--- src/rtl/wb_uart_pkg.sv ---
// Shared UART register map, STATUS bit positions and receive FSM encoding.
// Constants only: no latency, no flow control.
package wb_uart_pkg;

  localparam logic [2:0] REG_RXDATA = 3'h0;
  localparam logic [2:0] REG_STATUS = 3'h4;

  localparam int STAT_VALID = 0;
  localparam int STAT_OVR   = 1;
  localparam int STAT_FERR  = 2;
  localparam int STAT_COUNT = 8;

  typedef enum logic [2:0] {
    RX_IDLE  = 3'd0,
    RX_START = 3'd1,
    RX_DATA  = 3'd2,
    RX_STOP  = 3'd3,
    RX_BREAK = 3'd4
  } rx_state_t;

  function automatic logic [31:0] status_word(input logic [4:0] count, input logic ferr,
                                              input logic ovr, input logic valid);
    logic [31:0] w;
    w = '0;
    w[STAT_COUNT +: 5] = count;
    w[STAT_FERR]       = ferr;
    w[STAT_OVR]        = ovr;
    w[STAT_VALID]      = valid;
    return w;
  endfunction

endpackage

--- src/rtl/uart_rx_fifo.sv ---
// Synchronous byte FIFO, first-word-fall-through; one-cycle write-to-read latency.
// Push into a full FIFO is ignored unless a pop happens in the same cycle.
module uart_rx_fifo #(
  parameter int AW = 4
) (
  input  logic        clock,
  input  logic        resetn,
  input  logic        push,
  input  logic [7:0]  din,
  input  logic        pop,
  output logic [7:0]  dout,
  output logic        empty,
  output logic        full,
  output logic [AW:0] count
);

  localparam int DEPTH = 2 ** AW;

  logic [7:0]    mem [DEPTH];
  logic [AW-1:0] wptr;
  logic [AW-1:0] rptr;
  logic          do_push;
  logic          do_pop;

  assign empty   = (count == '0);
  assign full    = (count == (AW+1)'(DEPTH));
  assign do_pop  = pop & ~empty;
  assign do_push = push & (~full | pop);
  assign dout    = mem[rptr];

  always_ff @(posedge clock) begin
    if (do_push) mem[wptr] <= din;
  end

  always_ff @(posedge clock or negedge resetn) begin
    if (!resetn) begin
      wptr  <= '0;
      rptr  <= '0;
      count <= '0;
    end else begin
      if (do_push) wptr <= wptr + 1'b1;
      if (do_pop)  rptr <= rptr + 1'b1;
      count <= count + (AW+1)'(do_push) - (AW+1)'(do_pop);
    end
  end

endmodule

--- src/rtl/wb_uart_rx.sv ---
// Wishbone classic UART receiver (8N1, 16x oversampling) with byte FIFO; ack one cycle after request.
// Bytes arriving while the FIFO is full are dropped and flagged as overrun; the bus never stalls.
module wb_uart_rx
  import wb_uart_pkg::*;
#(
  parameter int CLK_FREQ_HZ = 24000000,
  parameter int BAUD        = 115200,
  parameter int FIFO_AW     = 4
) (
  input  logic        clock,
  input  logic        resetn,
  input  logic [2:0]  wb_adr_i,
  input  logic [31:0] wb_dat_i,
  output logic [31:0] wb_dat_o,
  input  logic        wb_we_i,
  input  logic [3:0]  wb_sel_i,
  input  logic        wb_stb_i,
  input  logic        wb_cyc_i,
  output logic        wb_ack_o,
  input  logic        uart_rx,
  output logic        irq
);

  localparam int DIV = CLK_FREQ_HZ / (16 * BAUD);
  localparam int TW  = (DIV > 1) ? $clog2(DIV) : 1;

  logic rx_s1, rx_s2, armed;
  logic [1:0] warm;
  logic start_edge;

  // armed only follows the line once the synchroniser holds real samples,
  // so a line held low across reset release is never taken as a start edge.
  always_ff @(posedge clock or negedge resetn) begin
    if (!resetn) begin
      rx_s1 <= 1'b1;
      rx_s2 <= 1'b1;
      warm  <= '0;
      armed <= 1'b0;
    end else begin
      rx_s1 <= uart_rx;
      rx_s2 <= rx_s1;
      warm  <= {warm[0], 1'b1};
      armed <= warm[1] & rx_s2;
    end
  end
  assign start_edge = armed & ~rx_s2;

  rx_state_t state_q, state_d;
  logic [TW-1:0] tcnt;
  logic tick;
  logic [3:0] sub;
  logic [2:0] bitcnt;
  logic [7:0] shreg;
  logic samp_bit, byte_ok, ferr_set, clr_sub;

  assign tick = (state_q != RX_IDLE) && (tcnt == TW'(DIV - 1));

  always_ff @(posedge clock or negedge resetn) begin
    if (!resetn)                          tcnt <= '0;
    else if (state_q == RX_IDLE || tick)  tcnt <= '0;
    else                                  tcnt <= tcnt + 1'b1;
  end

  always_ff @(posedge clock or negedge resetn) begin
    if (!resetn) state_q <= RX_IDLE;
    else         state_q <= state_d;
  end

  always_comb begin
    state_d = state_q;
    case (state_q)
      RX_IDLE:  if (start_edge) state_d = RX_START;
      RX_START: if (tick && sub == 4'd7) state_d = rx_s2 ? RX_IDLE : RX_DATA;
      RX_DATA:  if (tick && sub == 4'd15 && bitcnt == 3'd7) state_d = RX_STOP;
      RX_STOP:  if (tick && sub == 4'd15) state_d = rx_s2 ? RX_IDLE : RX_BREAK;
      RX_BREAK: if (rx_s2) state_d = RX_IDLE;
      default:  state_d = RX_IDLE;
    endcase
  end

  always_comb begin
    samp_bit = (state_q == RX_DATA) && tick && (sub == 4'd15);
    byte_ok  = (state_q == RX_STOP) && tick && (sub == 4'd15) && rx_s2;
    ferr_set = (state_q == RX_STOP) && tick && (sub == 4'd15) && !rx_s2;
    clr_sub  = (state_q == RX_IDLE) || ((state_q == RX_START) && tick && (sub == 4'd7));
  end

  // sub wraps 15->0 on its own, so DATA bits and STOP stay 16 ticks apart.
  always_ff @(posedge clock or negedge resetn) begin
    if (!resetn) begin
      sub    <= '0;
      bitcnt <= '0;
      shreg  <= '0;
    end else begin
      if (clr_sub)   sub <= '0;
      else if (tick) sub <= sub + 1'b1;
      if (state_q != RX_DATA) bitcnt <= '0;
      else if (samp_bit)      bitcnt <= bitcnt + 1'b1;
      if (samp_bit) shreg <= {rx_s2, shreg[7:1]};
    end
  end

  logic [7:0]       fifo_dout;
  logic             fifo_empty, fifo_full, fifo_pop;
  logic [FIFO_AW:0] fifo_count;

  uart_rx_fifo #(.AW(FIFO_AW)) u_fifo (
    .clock  (clock),
    .resetn (resetn),
    .push   (byte_ok),
    .din    (shreg),
    .pop    (fifo_pop),
    .dout   (fifo_dout),
    .empty  (fifo_empty),
    .full   (fifo_full),
    .count  (fifo_count)
  );

  logic req, is_status, ovr, ferr, ovr_clr, ferr_clr, ovr_set;
  logic [31:0] rd_data;
  logic unused;

  assign unused    = ^{wb_sel_i, wb_adr_i[1:0], wb_dat_i[31:3], wb_dat_i[0]};
  assign req       = wb_cyc_i & wb_stb_i & ~wb_ack_o;
  assign is_status = (wb_adr_i[2] == REG_STATUS[2]);
  assign ovr_set   = byte_ok & fifo_full & ~fifo_pop;
  assign ovr_clr   = req & wb_we_i & is_status & wb_dat_i[STAT_OVR];
  assign ferr_clr  = req & wb_we_i & is_status & wb_dat_i[STAT_FERR];

  always_comb begin
    rd_data = '0;
    if (is_status)        rd_data = status_word(5'(fifo_count), ferr, ovr, ~fifo_empty);
    else if (!fifo_empty) rd_data = {23'b0, 1'b1, fifo_dout};
  end

  // The pop decision is latched with the read data so the entry returned is the entry removed.
  always_ff @(posedge clock or negedge resetn) begin
    if (!resetn) begin
      wb_ack_o <= 1'b0;
      wb_dat_o <= '0;
      fifo_pop <= 1'b0;
      ovr      <= 1'b0;
      ferr     <= 1'b0;
      irq      <= 1'b0;
    end else begin
      wb_ack_o <= req;
      wb_dat_o <= (req && !wb_we_i) ? rd_data : '0;
      fifo_pop <= req & ~wb_we_i & ~is_status & ~fifo_empty;
      ovr      <= ovr_set | (ovr & ~ovr_clr);
      ferr     <= ferr_set | (ferr & ~ferr_clr);
      irq      <= ~fifo_empty | ovr | ferr;
    end
  end

endmodule
--- config.mk ---
export PLATFORM = ihp-sg13g2
export DESIGN_NAME = wb_uart_rx
export DESIGN_NICKNAME = d
export VERILOG_FILES = /design/src/rtl/wb_uart_pkg.sv /design/src/rtl/uart_rx_fifo.sv /design/src/rtl/wb_uart_rx.sv
export SDC_FILE = /design/constraint.sdc
export NUM_CORES = 1
export LEC_CHECK = 0
export BUFFER_PORTS_ARGS = -buffer_cell sg13g2_buf_2
export CAP_MARGIN = 10
export CORE_ASPECT_RATIO = 2
export CORE_MARGIN = 24
export CORE_UTILIZATION = 42
export CTS_BUF_LIST = sg13g2_buf_8
export CTS_CLUSTER_DIAMETER = 50
export DETAILED_ROUTE_END_ITERATION = 7
export SYNTH_ARGS = -nofsm -noshare
export SYNTH_HDL_FRONTEND = slang
export SYNTH_SLANG_ARGS = --single-unit
export TNS_END_PERCENT = 20
--- constraint.sdc ---
create_clock -name clock -period 1.9 [get_ports clock]
set_clock_uncertainty 0.05 [all_clocks]
set_input_delay 0.475 -clock clock [delete_from_list [all_inputs] [get_ports clock]]
set_output_delay 0.475 -clock clock [all_outputs]
set_load 0.05 [all_outputs]
; ---- Yosys cells after proc, flatten, opt, wreduce, memory -nomap -nowiden
; Memories as Yosys holds them, arrays and structs flattened.
; Index checks and enable logic that the tools add are counted.
[op_classes]
n_eq_ne = 15
reduce_logical = 23
mux = 18
add_sub_neg = 7
bitwise_logic = 31
[ops]
columns = cell, n
row1 = 32-bit 2-to-1 mux, 2
row2 = 3-bit 2-to-1 mux, 8
row3 = 1-bit bitwise AND, 17
row4 = "4-bit by 1-bit adder with 4-bit output, second input constant", 4
row5 = 3-bit one-hot mux with 5 select lines, 1
row6 = 1-bit logical AND, 13
row7 = 4-bit 2-to-1 mux, 3
row8 = "2-bit inequality test, second input constant", 5
row9 = 9-bit 2-to-1 mux, 1
row10 = 1-bit inverter, 9
row11 = "4-bit == test, second input constant", 2
row12 = "3-bit by 2-bit == test with 1-bit output, second input constant", 2
row13 = "3-bit == test, second input constant", 2
row14 = 5-bit by 1-bit adder with 5-bit output, 1
row15 = "5-bit == test, second input constant", 1
row16 = 5-bit logical NOT, 1
row17 = 1-bit OR, 5
row18 = 5-bit AND reduction, 1
row19 = 5-bit by 1-bit subtractor with 5-bit output, 1
row20 = "4-bit by 3-bit == test with 1-bit output, second input constant", 1
row21 = 2-bit nonzero test, 2
row22 = "3-bit by 1-bit adder with 3-bit output, second input constant", 1
row23 = "3-bit by 1-bit == test with 1-bit output, second input constant", 1
row24 = 3-bit logical NOT, 1
row25 = other kinds (6), 9
[word_totals]
memories = 1
in_bits = 45
regBits = 77
ram_bits = 128
[memory_table]
columns = name, depth, word_bits, read_ports, rd_ports_with_merged_regs, wr, line_no
row1 = u_fifo.mem, 16, 8, 1, 0, 1, uart_rx_fifo.sv:19  ; logic [7:0] mem [DEPTH];

; ---- Logic depth before layout (Yosys ltp)
; Gate-level depths: netlist (run 1).
[logic_depth]
ltp_word = 8
ltp_mapped = 10
depth_no_buf = 5

; ---- Cells and area by module
; A second synthesis (run 1) with hierarchy kept.
[hier_totals]
cells_unflattened = 674
area_unflattened_um2 = 15879.1
[by_module_without_submodules]
columns = mod, instances, area_per_inst_um2, cells_each
row1 = uart_rx_fifo, 1, 12362.9, 495
row2 = wb_uart_rx, 1, 3516.2, 179

; ---- Least setup slack after synthesis (run 1)
; Ideal clock, no wire load.
[synth_timing]
path_type = register to register
startpoint = reg sub[0]
endpoint = mem u_fifo.mem[11][0]
path_stages_with_launch = 10
arrival_ns = 1.240
setup_slack_ns = 0.487
setup_ns = 0.122
required_time_ns = 1.728
path_cell_list = dfrbpq_1 -> and3_2 -> and3_1 -> buf_8 -> nand4_1 -> buf_4 -> buf_16 -> nor3_2 -> buf_8 -> mux2_1
[synth_between]
elab_chain_cells = 6
[synth_rtl]
columns = item, line_no
row1 = start: declaration, wb_uart_rx.sv:51  ; logic [3:0] sub;
row2 = start signal: assignment, wb_uart_rx.sv:96  ; else if (tick) sub <= sub + 1'b1;
row3 = 4-bit == test, wb_uart_rx.sv:83  ; byte_ok = (state_q == RX_STOP) && tick && (sub == 4'd15) && rx_s2;
row4 = 1-bit logical AND (2 in a row), wb_uart_rx.sv:83
row5 = 1-bit bitwise AND, uart_rx_fifo.sv:28  ; assign do_push = push & (~full | pop);
row6 = 1-bit 2-to-1 mux, uart_rx_fifo.sv:32  ; if (do_push) mem[wptr] <= din;
row7 = 1-bit 2-to-1 mux (implied by the code), uart_rx_fifo.sv:32
row8 = end: declaration, uart_rx_fifo.sv:19
; Every way passes these cells.

; ---- Worst setup path after layout (run 1)
[layout_timing]
startpoint = reg state_q[1]
endpoint = mem u_fifo.mem[11][2]
[layout_between]
elab_chain_cells = 8
elab_cells_between_ends = 9
classes_between = eq/ne (1) / mux (2) / bitwise (1) / reduce/logical (5)
[layout_rtl]
columns = item, line_no
row1 = start: declaration, wb_uart_rx.sv:48  ; rx_state_t state_q, state_d;
row2 = start signal: assignment, wb_uart_rx.sv:66  ; else state_q <= state_d;
row3 = 3-bit nonzero test, wb_uart_rx.sv:56  ; assign tick = (state_q != RX_IDLE) && (tcnt == TW'(DIV - 1));
row4 = 1-bit logical AND, wb_uart_rx.sv:56
row5 = 1-bit logical AND * (3 in a row), wb_uart_rx.sv:83
row6 = 1-bit bitwise AND *, uart_rx_fifo.sv:28
row7 = 1-bit 2-to-1 mux *, uart_rx_fifo.sv:32
row8 = 1-bit 2-to-1 mux (implied by the code) *, uart_rx_fifo.sv:32
; Mark *: on every way between the ends. The rest lies on a longest branch, timed or not.

==> results.json, run 1 <==
{
  "status": "complete, but fails checks",
  "violations": "max-fanout violations",
  "cts.sinks": 186,
  "cts_resized": 0,
  "drt_first_pass_iters": 4,
  "grt_start_max_net_pins": 17,
  "synth_top_cell_area_share": 0.5730,
  "nFillCells": 2060,
  "hold_depth": 0,
  "wirelength_um": 27490,
  "core_sq_um": 37360,
  "utilization": 0.4827,
  "grt_pass1_wl_um": 41700,
  "synth_ff_type": "dfrbpq_1",
  "syn_inst": 626,
  "start_util": 0.4257,
  "layout-drive-gt1-share": 0.1287,
  "hp-start": "rx_s1",
  "synthSimpleGateAreaFrac": 0.07724,
  "path_class": "flop to flop",
  "pin_count": 79,
  "ys_seq_area_frac": 0.5730,
  "drc_errors": 0,
  "ant_nets": 0,
  "area_growth_syn_to_layout_pct": 13.39,
  "die_w_um": 185.6,
  "p_leak_nw": 1311,
  "vdd_drop_max_mv": 5.676,
  "synth_comb_area_leader": "multiplexers",
  "reg2regPathDepth": 8,
  "power_density_nw_per_um2": 491.1,
  "vias_per_cell": 6.268,
  "cts_max_level": 5,
  "wl_metal4_um": 649,
  "tns_ns": 0,
  "cp_data_arrival_time_ns": 1.92,
  "cp.required_ns": 2.04,
  "antenna_cells": 0,
  "post-cts-setup-buffer-count": 0,
  "cts_tree": "done",
  "max-slew-margin-rel": 0.8265,
  "ys_ff_latch": 186,
  "io_buffers": 23,
  "die_height_um": 323.2,
  "worstSetupStartpointType": "flop",
  "min_period_ns": 1.784,
  "synth_area_sq_um": 15900,
  "rsz0062_at_grt": "false",
  "hold_end": "rx_s2",
  "synth_xor_area_frac": 0.01460,
  "cap_violations": 0,
  "yosysUniqueCellTypes": 36,
  "grt_pass1_vias": 5497,
  "dr.first_iter.drc_count": 270,
  "cts_hold_buf": 0,
  "hold_viol": 0,
  "yosysWarnings": 1,
  "grt_usage": 0.06341,
  "antenna_found_initial": 0,
  "timing.fmax_mhz": 560.4,
  "syn_avg_cell_area_sq_um": 25.40,
  "synth_area_leaders": "dfrbpq_1 57%, mux2_1 16%, mux4_1 9.3%, buf_1 2.2%, buf_8 1.6%",
  "wl_metal2_um": 16990,
  "wl_per_cell_um": 32.76,
  "layout_common_cells": "186 x dfrbpq_1, 142 x mux2_1, 129 x tiehi, 51 x buf_8, 48 x buf_1",
  "worstSetupEndpointType": "flop",
  "clk_pin_slew_ns": 0.03,
  "synthMuxAreaShare": 0.2554,
  "reg2reg_from": "state_q[1]",
  "r2r_slack_ns": 0.12,
  "clock_path_buffers": 3,
  "hp-class": "flop to flop",
  "tap_cells": 0,
  "dp_hpwl_um": 21120,
  "design.die.area_sq_um": 59980,
  "worst_slew_pin_slew_ns": 0.4350,
  "gp_congestion": 0.5047,
  "setup_viol": 0,
  "fanout_violations": 1,
  "nets": 880,
  "synth-compound-area-share": 0.01757,
  "gr-total-overflow": 0,
  "final_common_cell": "dfrbpq_1",
  "cts_buffers": 49,
  "rows": 72,
  "crit_fanout": 8,
  "num_vias": 5259,
  "clock-root-buffer": "buf_8",
  "finalCritPeriodShare": 0.9392,
  "timing.rr.end": "u_fifo.mem[11][2]",
  "yosysTopAreaCell": "dfrbpq_1",
  "routed-wl-metal3_um": 9847,
  "drv_slew": 0,
  "clk_latency_ns": 0.31
}
through the flow:
| step | std cells | cell area (sq um) | worst slack [ns] | hold WS (ns) | power [W] |
|---|---|---|---|---|---|
| after floorplan | 772 | 16960 | 0.4875 | 0.1336 | 0.005849 |
| after global placement | 784 | 16840 | 0.2009 | 0.1378 | 0.005872 |
| after detailed placement | 784 | 16840 | 0.1611 | 0.1360 | 0.005902 |
| after CTS | 839 | 18030 | 0.1440 | 0.1472 | 0.008876 |
| after global routing | 839 | 18030 | 0.03703 | 0.1542 | 0.009091 |
| final | 839 | 18030 | 0.1155 | 0.1459 | 0.008856 |
synthesized netlist by cell type (2+ instances only):
cell type,count
xnor2_1,10
xor2_1,6
o21ai_1,8
nand4_1,9
nand3_1,4
buf_2,8
nor3_2,10
buf_8,11
nand2b_1,9
a221oi_1,3
a21o_1,7
or2_1,3
nor3_1,7
nor2b_1,9
nor2_1,13
nand3b_1,3
a21oi_1,7
buf_1,48
mux4_1,39
or4_1,5
and2_1,18
mux2_1,142
buf_4,13
nor2_2,2
inv_1,11
nand2_1,21
or3_1,3
dfrbpq_1,186
and3_1,4
final cells by class:
type                       instances  area [sq um]  share of cell area
clock inverter                     6         32.66            0.001811
clock buffer                      49          1156             0.06409
sequential                       186          9112              0.5053
tie                              148          1074             0.05956
multi-input combinational        346          5802              0.3218
inverter                          11         59.88            0.003320
timing repair buffer              93         796.5             0.04417
report_power, final:
part | internal [W] | switching [W]
clock | 0.00190 | 0.00109
combinational | 0.000128 | 0.000228
sequential | 0.00543 | 0.0000775
total | 0.00746 | 0.00140
worst max path at each step:
stage | startpoint | slack [ns] | to
global route | state_q[1] | 0.04 | u_fifo.mem[11][2]
CTS | state_q[1] | 0.14 | u_fifo.mem[11][5]
detailed placement | state_q[1] | 0.16 | u_fifo.mem[11][2]
floorplan | sub[0] | 0.49 | u_fifo.mem[11][0]
global placement | state_q[1] | 0.20 | u_fifo.mem[11][1]
finish | state_q[1] | 0.12 | u_fifo.mem[11][2]
metal layers:
layer,global-route usage,vias up,part of all wire
Metal2,0.1845,2473,0.62
Metal1,-,2678,-
Metal4,0.0008187,0,0.024
Metal3,0.07992,108,0.36
Metal5,0,-,0
state kept, by name, summed over array words and instances (netlist names):
name and flops:
armed 1, bitcnt 3, ferr 1, fifo_pop 1
irq 1, ovr 1, rx_s1 1, rx_s2 1
shreg 8, state_q 3, sub 4, tcnt 4
u_fifo.count 5, u_fifo.mem 128, u_fifo.rptr 4, u_fifo.wptr 4
warm 2, wb_ack_o 1, wb_dat_o 13
cell families after synthesis:
logic type	count (synthesis)
DFF	186
muxes	181
and+or+nand+nor	123
buffers and inverters	92
AOI/OAI and AO/OA	26
xor gates and xnor gates	16
other	2
critical path, cell delays in order, from the launching register on:
cell and delay, ns:
dfrbpq_1 0.27, nand3b_1 0.19, nor2_1 0.11, nand4_1 0.18, buf_2 0.16, buf_2 0.14
nor3_2 0.11, buf_1 0.23, mux2_1 0.21
Power figures use the tool's default switching activity.
==> run 2: changes to the inputs <==
- CAP_MARGIN: 10 -> unset
- CORE_UTILIZATION: 42 -> 53
- PLACE_DENSITY: unset -> 0.75
- RECOVER_POWER: unset -> 100
==> results.json, run 2 (same netlist as run 1, synthesis figures left out) <==
{
  "antenna_found_initial": 0,
  "num_vias": 5180,
  "gr-total-overflow": 0,
  "dr.first_iter.drc_count": 235,
  "core_sq_um": 29610,
  "hp-start": "warm[0]",
  "switching_share": 0.1596,
  "design.die.area_sq_um": 49950,
  "post-place-cells": 774,
  "power_density_nw_per_um2": 497.9,
  "antenna_cells": 0,
  "ant_nets": 0,
  "nets": 870,
  "clock-root-buffer": "buf_8",
  "area_growth_syn_to_layout_pct": 12.04,
  "fin_cells": 829,
  "status": "complete, but fails checks",
  "nFillCells": 1435,
  "cts.sinks": 186,
  "cap_violations": 0,
  "largest_reg_flops": 128,
  "clk_pin_slew_ns": 0.03,
  "layout-drive-gt1-share": 0.08926,
  "reg_top3": "u_fifo.mem: 128 flops, wb_dat_o: 13 flops, shreg: 8 flops",
  "p_seq_frac": 0.622,
  "worst_slew_pin_slew_ns": 0.4458,
  "grt_start_max_net_pins": 17,
  "die_height_um": 293.0,
  "p_int_w": 0.007455,
  "grt_pass1_vias": 5443,
  "cts_buffers": 49,
  "tns_ns": 0,
  "start_util": 0.5371,
  "setup_viol": 0,
  "path_cells": "and3_1 -> nor2b_1 -> nand4_1 -> nor3_1 -> buf_1 -> mux2_1",
  "worstSetupStartpointType": "flop",
  "die_w_um": 170.5,
  "drt_first_pass_iters": 4,
  "max-slew-margin-rel": 0.8222,
  "reg2reg_from": "sub[0]",
  "timing.fmax_mhz": 575.4,
  "pin_count": 79,
  "path_class": "flop to flop",
  "fanout_violations": 1,
  "p_clk_frac": 0.338,
  "cts_hold_buf": 0,
  "io_buffers": 23,
  "worstSetupEndpointType": "flop",
  "switching_power_w": 0.001416,
  "cp_data_arrival_time_ns": 1.87,
  "crit_start": "sub[0]",
  "cp.required_ns": 2.04,
  "hp-class": "flop to flop",
  "layout_common_cells": "185 x dfrbpq_1, 142 x mux2_1, 129 x tiehi, 64 x buf_1, 49 x buf_8",
  "gp_congestion": 0.5435,
  "wl_per_cell_um": 31.59,
  "min_period_ns": 1.738,
  "crit_fanout": 8,
  "grt_pass1_wl_um": 40400,
  "grt_usage": 0.07243,
  "clock_path_buffers": 3,
  "cp_slowest_stage_delay_ns": 0.33,
  "rsz0062_at_grt": "false",
  "dp_hpwl_um": 19970,
  "path_buf_inv": 1,
  "critPathTopFamily": "simple AND/OR/NAND/NOR gates",
  "drv_slew": 0,
  "finalCritPeriodShare": 0.9146,
  "wirelength_um": 26180,
  "tap_cells": 0,
  "drc_errors": 0,
  "rows": 64,
  "p_leak_nw": 843.4,
  "p_comb_frac": 0.041,
  "violations": "max-fanout violations",
  "hold_viol": 0,
  "vdd_drop_max_mv": 6.201,
  "vias_per_cell": 6.248,
  "cts_max_level": 5,
  "max_flop_register": "u_fifo.mem",
  "critical_path.slowest_cell": "buf_1",
  "final_common_cell": "dfrbpq_1",
  "post-cts-setup-buffer-count": 0,
  "clk_latency_ns": 0.31,
  "cts_resized": 0,
  "cts_tree": "done"
}
-- run 2: changes by cell type in the layout (fill, tap and decap cells not counted), sizes merged --
cell  delta
buf     -10
-- run 2: layout make-up --
cell class,instances,area [sq um],share of cell area
tie,148,1074,0.06029
inverter,11,59.88,0.003360
clock inverter,6,32.66,0.001833
multi-input combinational,346,5744,0.3224
sequential,186,9114,0.5115
clock buffer,49,1156,0.06487
timing repair buffer,83,636.9,0.03574
-- run 2: final timing paths --
kind | end | slack [ns] | cells past startpoint
worst max register to register | u_fifo.mem[7][4] | 0.16 | 6
worst max-delay path | u_fifo.mem[7][4] | 0.16 | 6
worst min register to register | warm[1] | 0.14 | 0
min in group asynchronous | bitcnt[2] | 0.45 | 1
max in group asynchronous | wb_dat_o[2] | 0.85 | 3
worst min-delay path | warm[1] | 0.14 | 0
-- run 2: worst register-to-register path, stage by stage (launching register included) --
cell      delay (ns)
dfrbpq_1        0.23
and3_1          0.20
nor2b_1         0.13
nand4_1         0.28
nor3_1          0.16
buf_1           0.33
mux2_1          0.24
-- run 2: per-layer routing --
layer / routed length, um / track usage
Metal5: 0 / 0
Metal4: 881 / 0.0008075
Metal3: 9433 / 0.08908
Metal2: 15870 / 0.2134
-- run 2: stage by stage --
step	hold slack, ns	power (W)	util	setup WS (ns)	area (sq um)
6_report	0.1439	0.008872	0.6017	0.1622	17820
5_1_grt	0.1461	0.009108	0.6017	0.004470	17820
4_1_cts	0.1450	0.008887	0.6056	0.1182	17930
3_5_place_dp	0.1377	0.005912	0.5654	0.1238	16740
3_3_place_gp	0.1349	0.005875	0.5654	0.1512	16740
2_1_floorplan	0.1336	0.005849	-	0.4875	16960
-- run 2: power groups by stage --
| stage | registers (W) | clock network [W] | logic [W] |
|---|---|---|---|
| global route | 0.00552 | 0.00319 | 0.000399 |
| global placement | 0.00555 | 0 | 0.000326 |
| floorplan | 0.00553 | 0 | 0.000315 |
| CTS | 0.00551 | 0.00302 | 0.000355 |
| finish | 0.00551 | 0.00300 | 0.000362 |
| detailed placement | 0.00556 | 0 | 0.000353 |
==> run 3: changes to the inputs <==
--- a/config.mk
+++ b/config.mk
@@ -17,4 +17,5 @@
 export SYNTH_ARGS = -nofsm -noshare
 export SYNTH_HDL_FRONTEND = slang
+export SYNTH_HIERARCHICAL = 1
 export SYNTH_SLANG_ARGS = --single-unit
 export TNS_END_PERCENT = 20
==> constraint.sdc (replaced) <==
create_clock -name clock -period 1.9 [get_ports clock]
set_clock_uncertainty 0.05 [all_clocks]
set_input_delay 0.095 -clock clock [delete_from_list [all_inputs] [get_ports clock]]
set_output_delay 0.095 -clock clock [all_outputs]
set_load 0.05 [all_outputs]
==> results.json, run 3 <==
{
  "power_density_nw_per_um2": 477.6,
  "wl_per_cell_um": 30.13,
  "num_vias": 5739,
  "grt_start_max_net_pins": 17,
  "max_flop_register": "u_fifo/mem",
  "clock-root-buffer": "buf_8",
  "wl_metal2_um": 16480,
  "clk_latency_ns": 0.31,
  "seqCellArea_sq_um": 9112,
  "reg_top3": "u_fifo/mem: 128 flops, wb_dat_o: 13 flops, shreg: 8 flops",
  "place_area_sq_um": 16970,
  "grt_pass1_wl_um": 42410,
  "vdd_drop_max_mv": 10.11,
  "ant_nets": 0,
  "setup_viol": 0,
  "max-slew-margin-rel": 0.8135,
  "drt_first_pass_iters": 5,
  "critPathTopFamily": "buffers and inverters",
  "start_util": 0.5384,
  "dr.first_iter.drc_count": 361,
  "hold_viol": 0,
  "die_height_um": 292.8,
  "synth_area_sq_um": 15880,
  "tap_cells": 0,
  "crit_fanout": 7,
  "yosysWarnings": 4,
  "yosysUniqueCellTypes": 37,
  "timing.fmax_mhz": 561.3,
  "grt_usage": 0.07563,
  "path_cells": "buf_2 -> nor2b_1 -> a22oi_1 -> o21ai_1 -> nor2_1 -> nor4_1 -> dlygate4sd3_1",
  "min_period_ns": 1.781,
  "wirelength_um": 27360,
  "cts_tree": "done",
  "nFillCells": 1411,
  "utilization": 0.6226,
  "clock_path_buffers": 3,
  "path_class": "flop to flop",
  "worstSetupStartpointType": "flop",
  "clk_pin_slew_ns": 0.03,
  "antenna_cells": 0,
  "worstSetupEndpointType": "flop",
  "multiInputGateArea_sq_um": 5879,
  "post-place-cells": 843,
  "pin_count": 79,
  "ys_seq_area_frac": 0.5738,
  "io_buffers": 23,
  "finalCritPeriodShare": 0.9376,
  "cts_buffers": 49,
  "final_common_cell": "dfrbpq_1",
  "yosysMostFrequentCell": "dfrbpq_1",
  "cap_violations": 0,
  "drc_errors": 0,
  "fanout_violations": 1,
  "synthTopCellsByCount": "186 x dfrbpq_1, 140 x mux2_1, 42 x buf_1, 28 x mux4_1",
  "layout-drive-gt1-share": 0.1013,
  "rows": 64,
  "cts.sinks": 186,
  "cts_max_level": 5,
  "p_leak_nw": 804.4,
  "final_area_sq_um": 18360,
  "routed-wl-metal3_um": 9437,
  "wl_metal4_um": 1435,
  "die_w_um": 170.4,
  "cp_data_arrival_time_ns": 1.92,
  "layout_common_cells": "186 x dfrbpq_1, 140 x mux2_1, 129 x tiehi, 71 x buf_1, 51 x buf_8",
  "design.die.area_sq_um": 49890,
  "area_growth_syn_to_layout_pct": 15.64,
  "cp.required_ns": 2.04,
  "synth_top_cell_area_share": 0.5738,
  "path_buf_inv": 2,
  "core_sq_um": 29490,
  "fin_cells": 908,
  "critical_path.slowest_cell": "dlygate4sd3_1",
  "nets": 949,
  "antenna_found_initial": 0,
  "worst_hold_slack_ns": 0.09092,
  "violations": "max-fanout violations",
  "vias_per_cell": 6.320,
  "hp-class": "input pin to flop",
  "yosysTopAreaCell": "dfrbpq_1",
  "gr-total-overflow": 0,
  "dp_hpwl_um": 20550,
  "grt_pass1_vias": 5867,
  "gp_congestion": 0.5420,
  "drv_slew": 0,
  "worst_slew_pin_slew_ns": 0.4677,
  "syn_avg_cell_area_sq_um": 23.56,
  "cp_slowest_stage_delay_ns": 0.42,
  "ys_ff_latch": 186,
  "largest_reg_flops": 128,
  "synth_ff_type": "dfrbpq_1",
  "status": "complete, but fails checks",
  "synth_area_leaders": "dfrbpq_1 57%, mux2_1 16%, mux4_1 6.7%, buf_1 1.9%, buf_4 1.4%",
  "syn_inst": 674
}
run 3: cell types whose count changed in the layout (fill, tap and decap cells not counted), moves of 5 or more:
cell           before  now
a21oi_1             7   14
a22oi_1             1   13
buf_1              64   71
buf_4               0    8
dlygate4sd3_1       0    9
inv_1              17   25
mux4_1             39   28
nand2b_1            9   16
nand3_1             4   19
nand4_1             9    3
nor2b_1             9   14
nor4_1              1    8
o21ai_1             8   14
or2_1               3   11
run 3: final timing paths:
| path | startpoint | cells past startpoint | slack [ns] | end |
|---|---|---|---|---|
| max | u_fifo/rptr[0] | 7 | 0.12 | wb_dat_o[0] |
| min | wb_stb_i | 4 | 0.09 | wb_dat_o[8] |
| max reg2reg | u_fifo/rptr[0] | 7 | 0.12 | wb_dat_o[0] |
| min reg2reg | warm[0] | 0 | 0.15 | warm[1] |
| max in group asynchronous | resetn | 4 | 0.79 | shreg[3] |
| min in group asynchronous | resetn | 2 | 0.43 | u_fifo/count[2] |
run 3: layer usage:
layer,vias up,track usage,part of all wire
Metal5,-,0,0.00011
Metal4,2,0.007358,0.052
Metal3,162,0.09112,0.34
Metal2,2707,0.2188,0.60
Metal1,2868,-,-
run 3: report_power, final:
| group | internal (W) | switching (W) |
|---|---|---|
| logic | 0.000102 | 0.000200 |
| registers | 0.00542 | 0.0000618 |
| clock network | 0.00190 | 0.00109 |
| total | 0.00742 | 0.00135 |
run 3: timing repair:
action,in CTS,in global routing
setup buffers,1,0
pin swaps,1,4
resized for setup,3,21
endpoints found under the setup margin,80,124
hold endpoints to repair,10,0
hold buffers,9,0
run 3: final cells by class:
type | count | area share
sequential | 186 | 0.4962
clock buffer | 49 | 0.06294
timing repair buffer | 110 | 0.05484
multi-input combinational | 390 | 0.3201
inverter | 19 | 0.005632
clock inverter | 6 | 0.001778
tie | 148 | 0.05849
run 3: worst reg2reg max path: cells and delay by family (launching register included):
kind | cells | stage delay (ns)
AOI/OAI and AO/OA | 2 | 0.24
buffers and inverters | 2 | 0.63
DFF | 1 | 0.36
and+or+nand+nor | 3 | 0.39
run 3: kinds of logic after synthesis:
| kind of cell | share of synthesized area |
|---|---|
| muxes | 0.2272 |
| DFF | 0.5738 |
| and+or+nand+nor | 0.09907 |
| other | 0.001371 |
| xor gates and xnor gates | 0.01554 |
| AOI/OAI and AO/OA | 0.02728 |
| buffers and inverters | 0.05576 |
run 3: per-stage QoR:
step / setup WS, ns / TNS, ns / total power, W
floorplan: 0.2702 / 0 / 0.005731
global placement: 0.03551 / 0 / 0.005792
detailed placement: -0.07608 / -1.665 / 0.005810
CTS: 0.003761 / 0 / 0.008786
global route: -0.004662 / -0.004662 / 0.009001
finish: 0.1185 / 0 / 0.008770
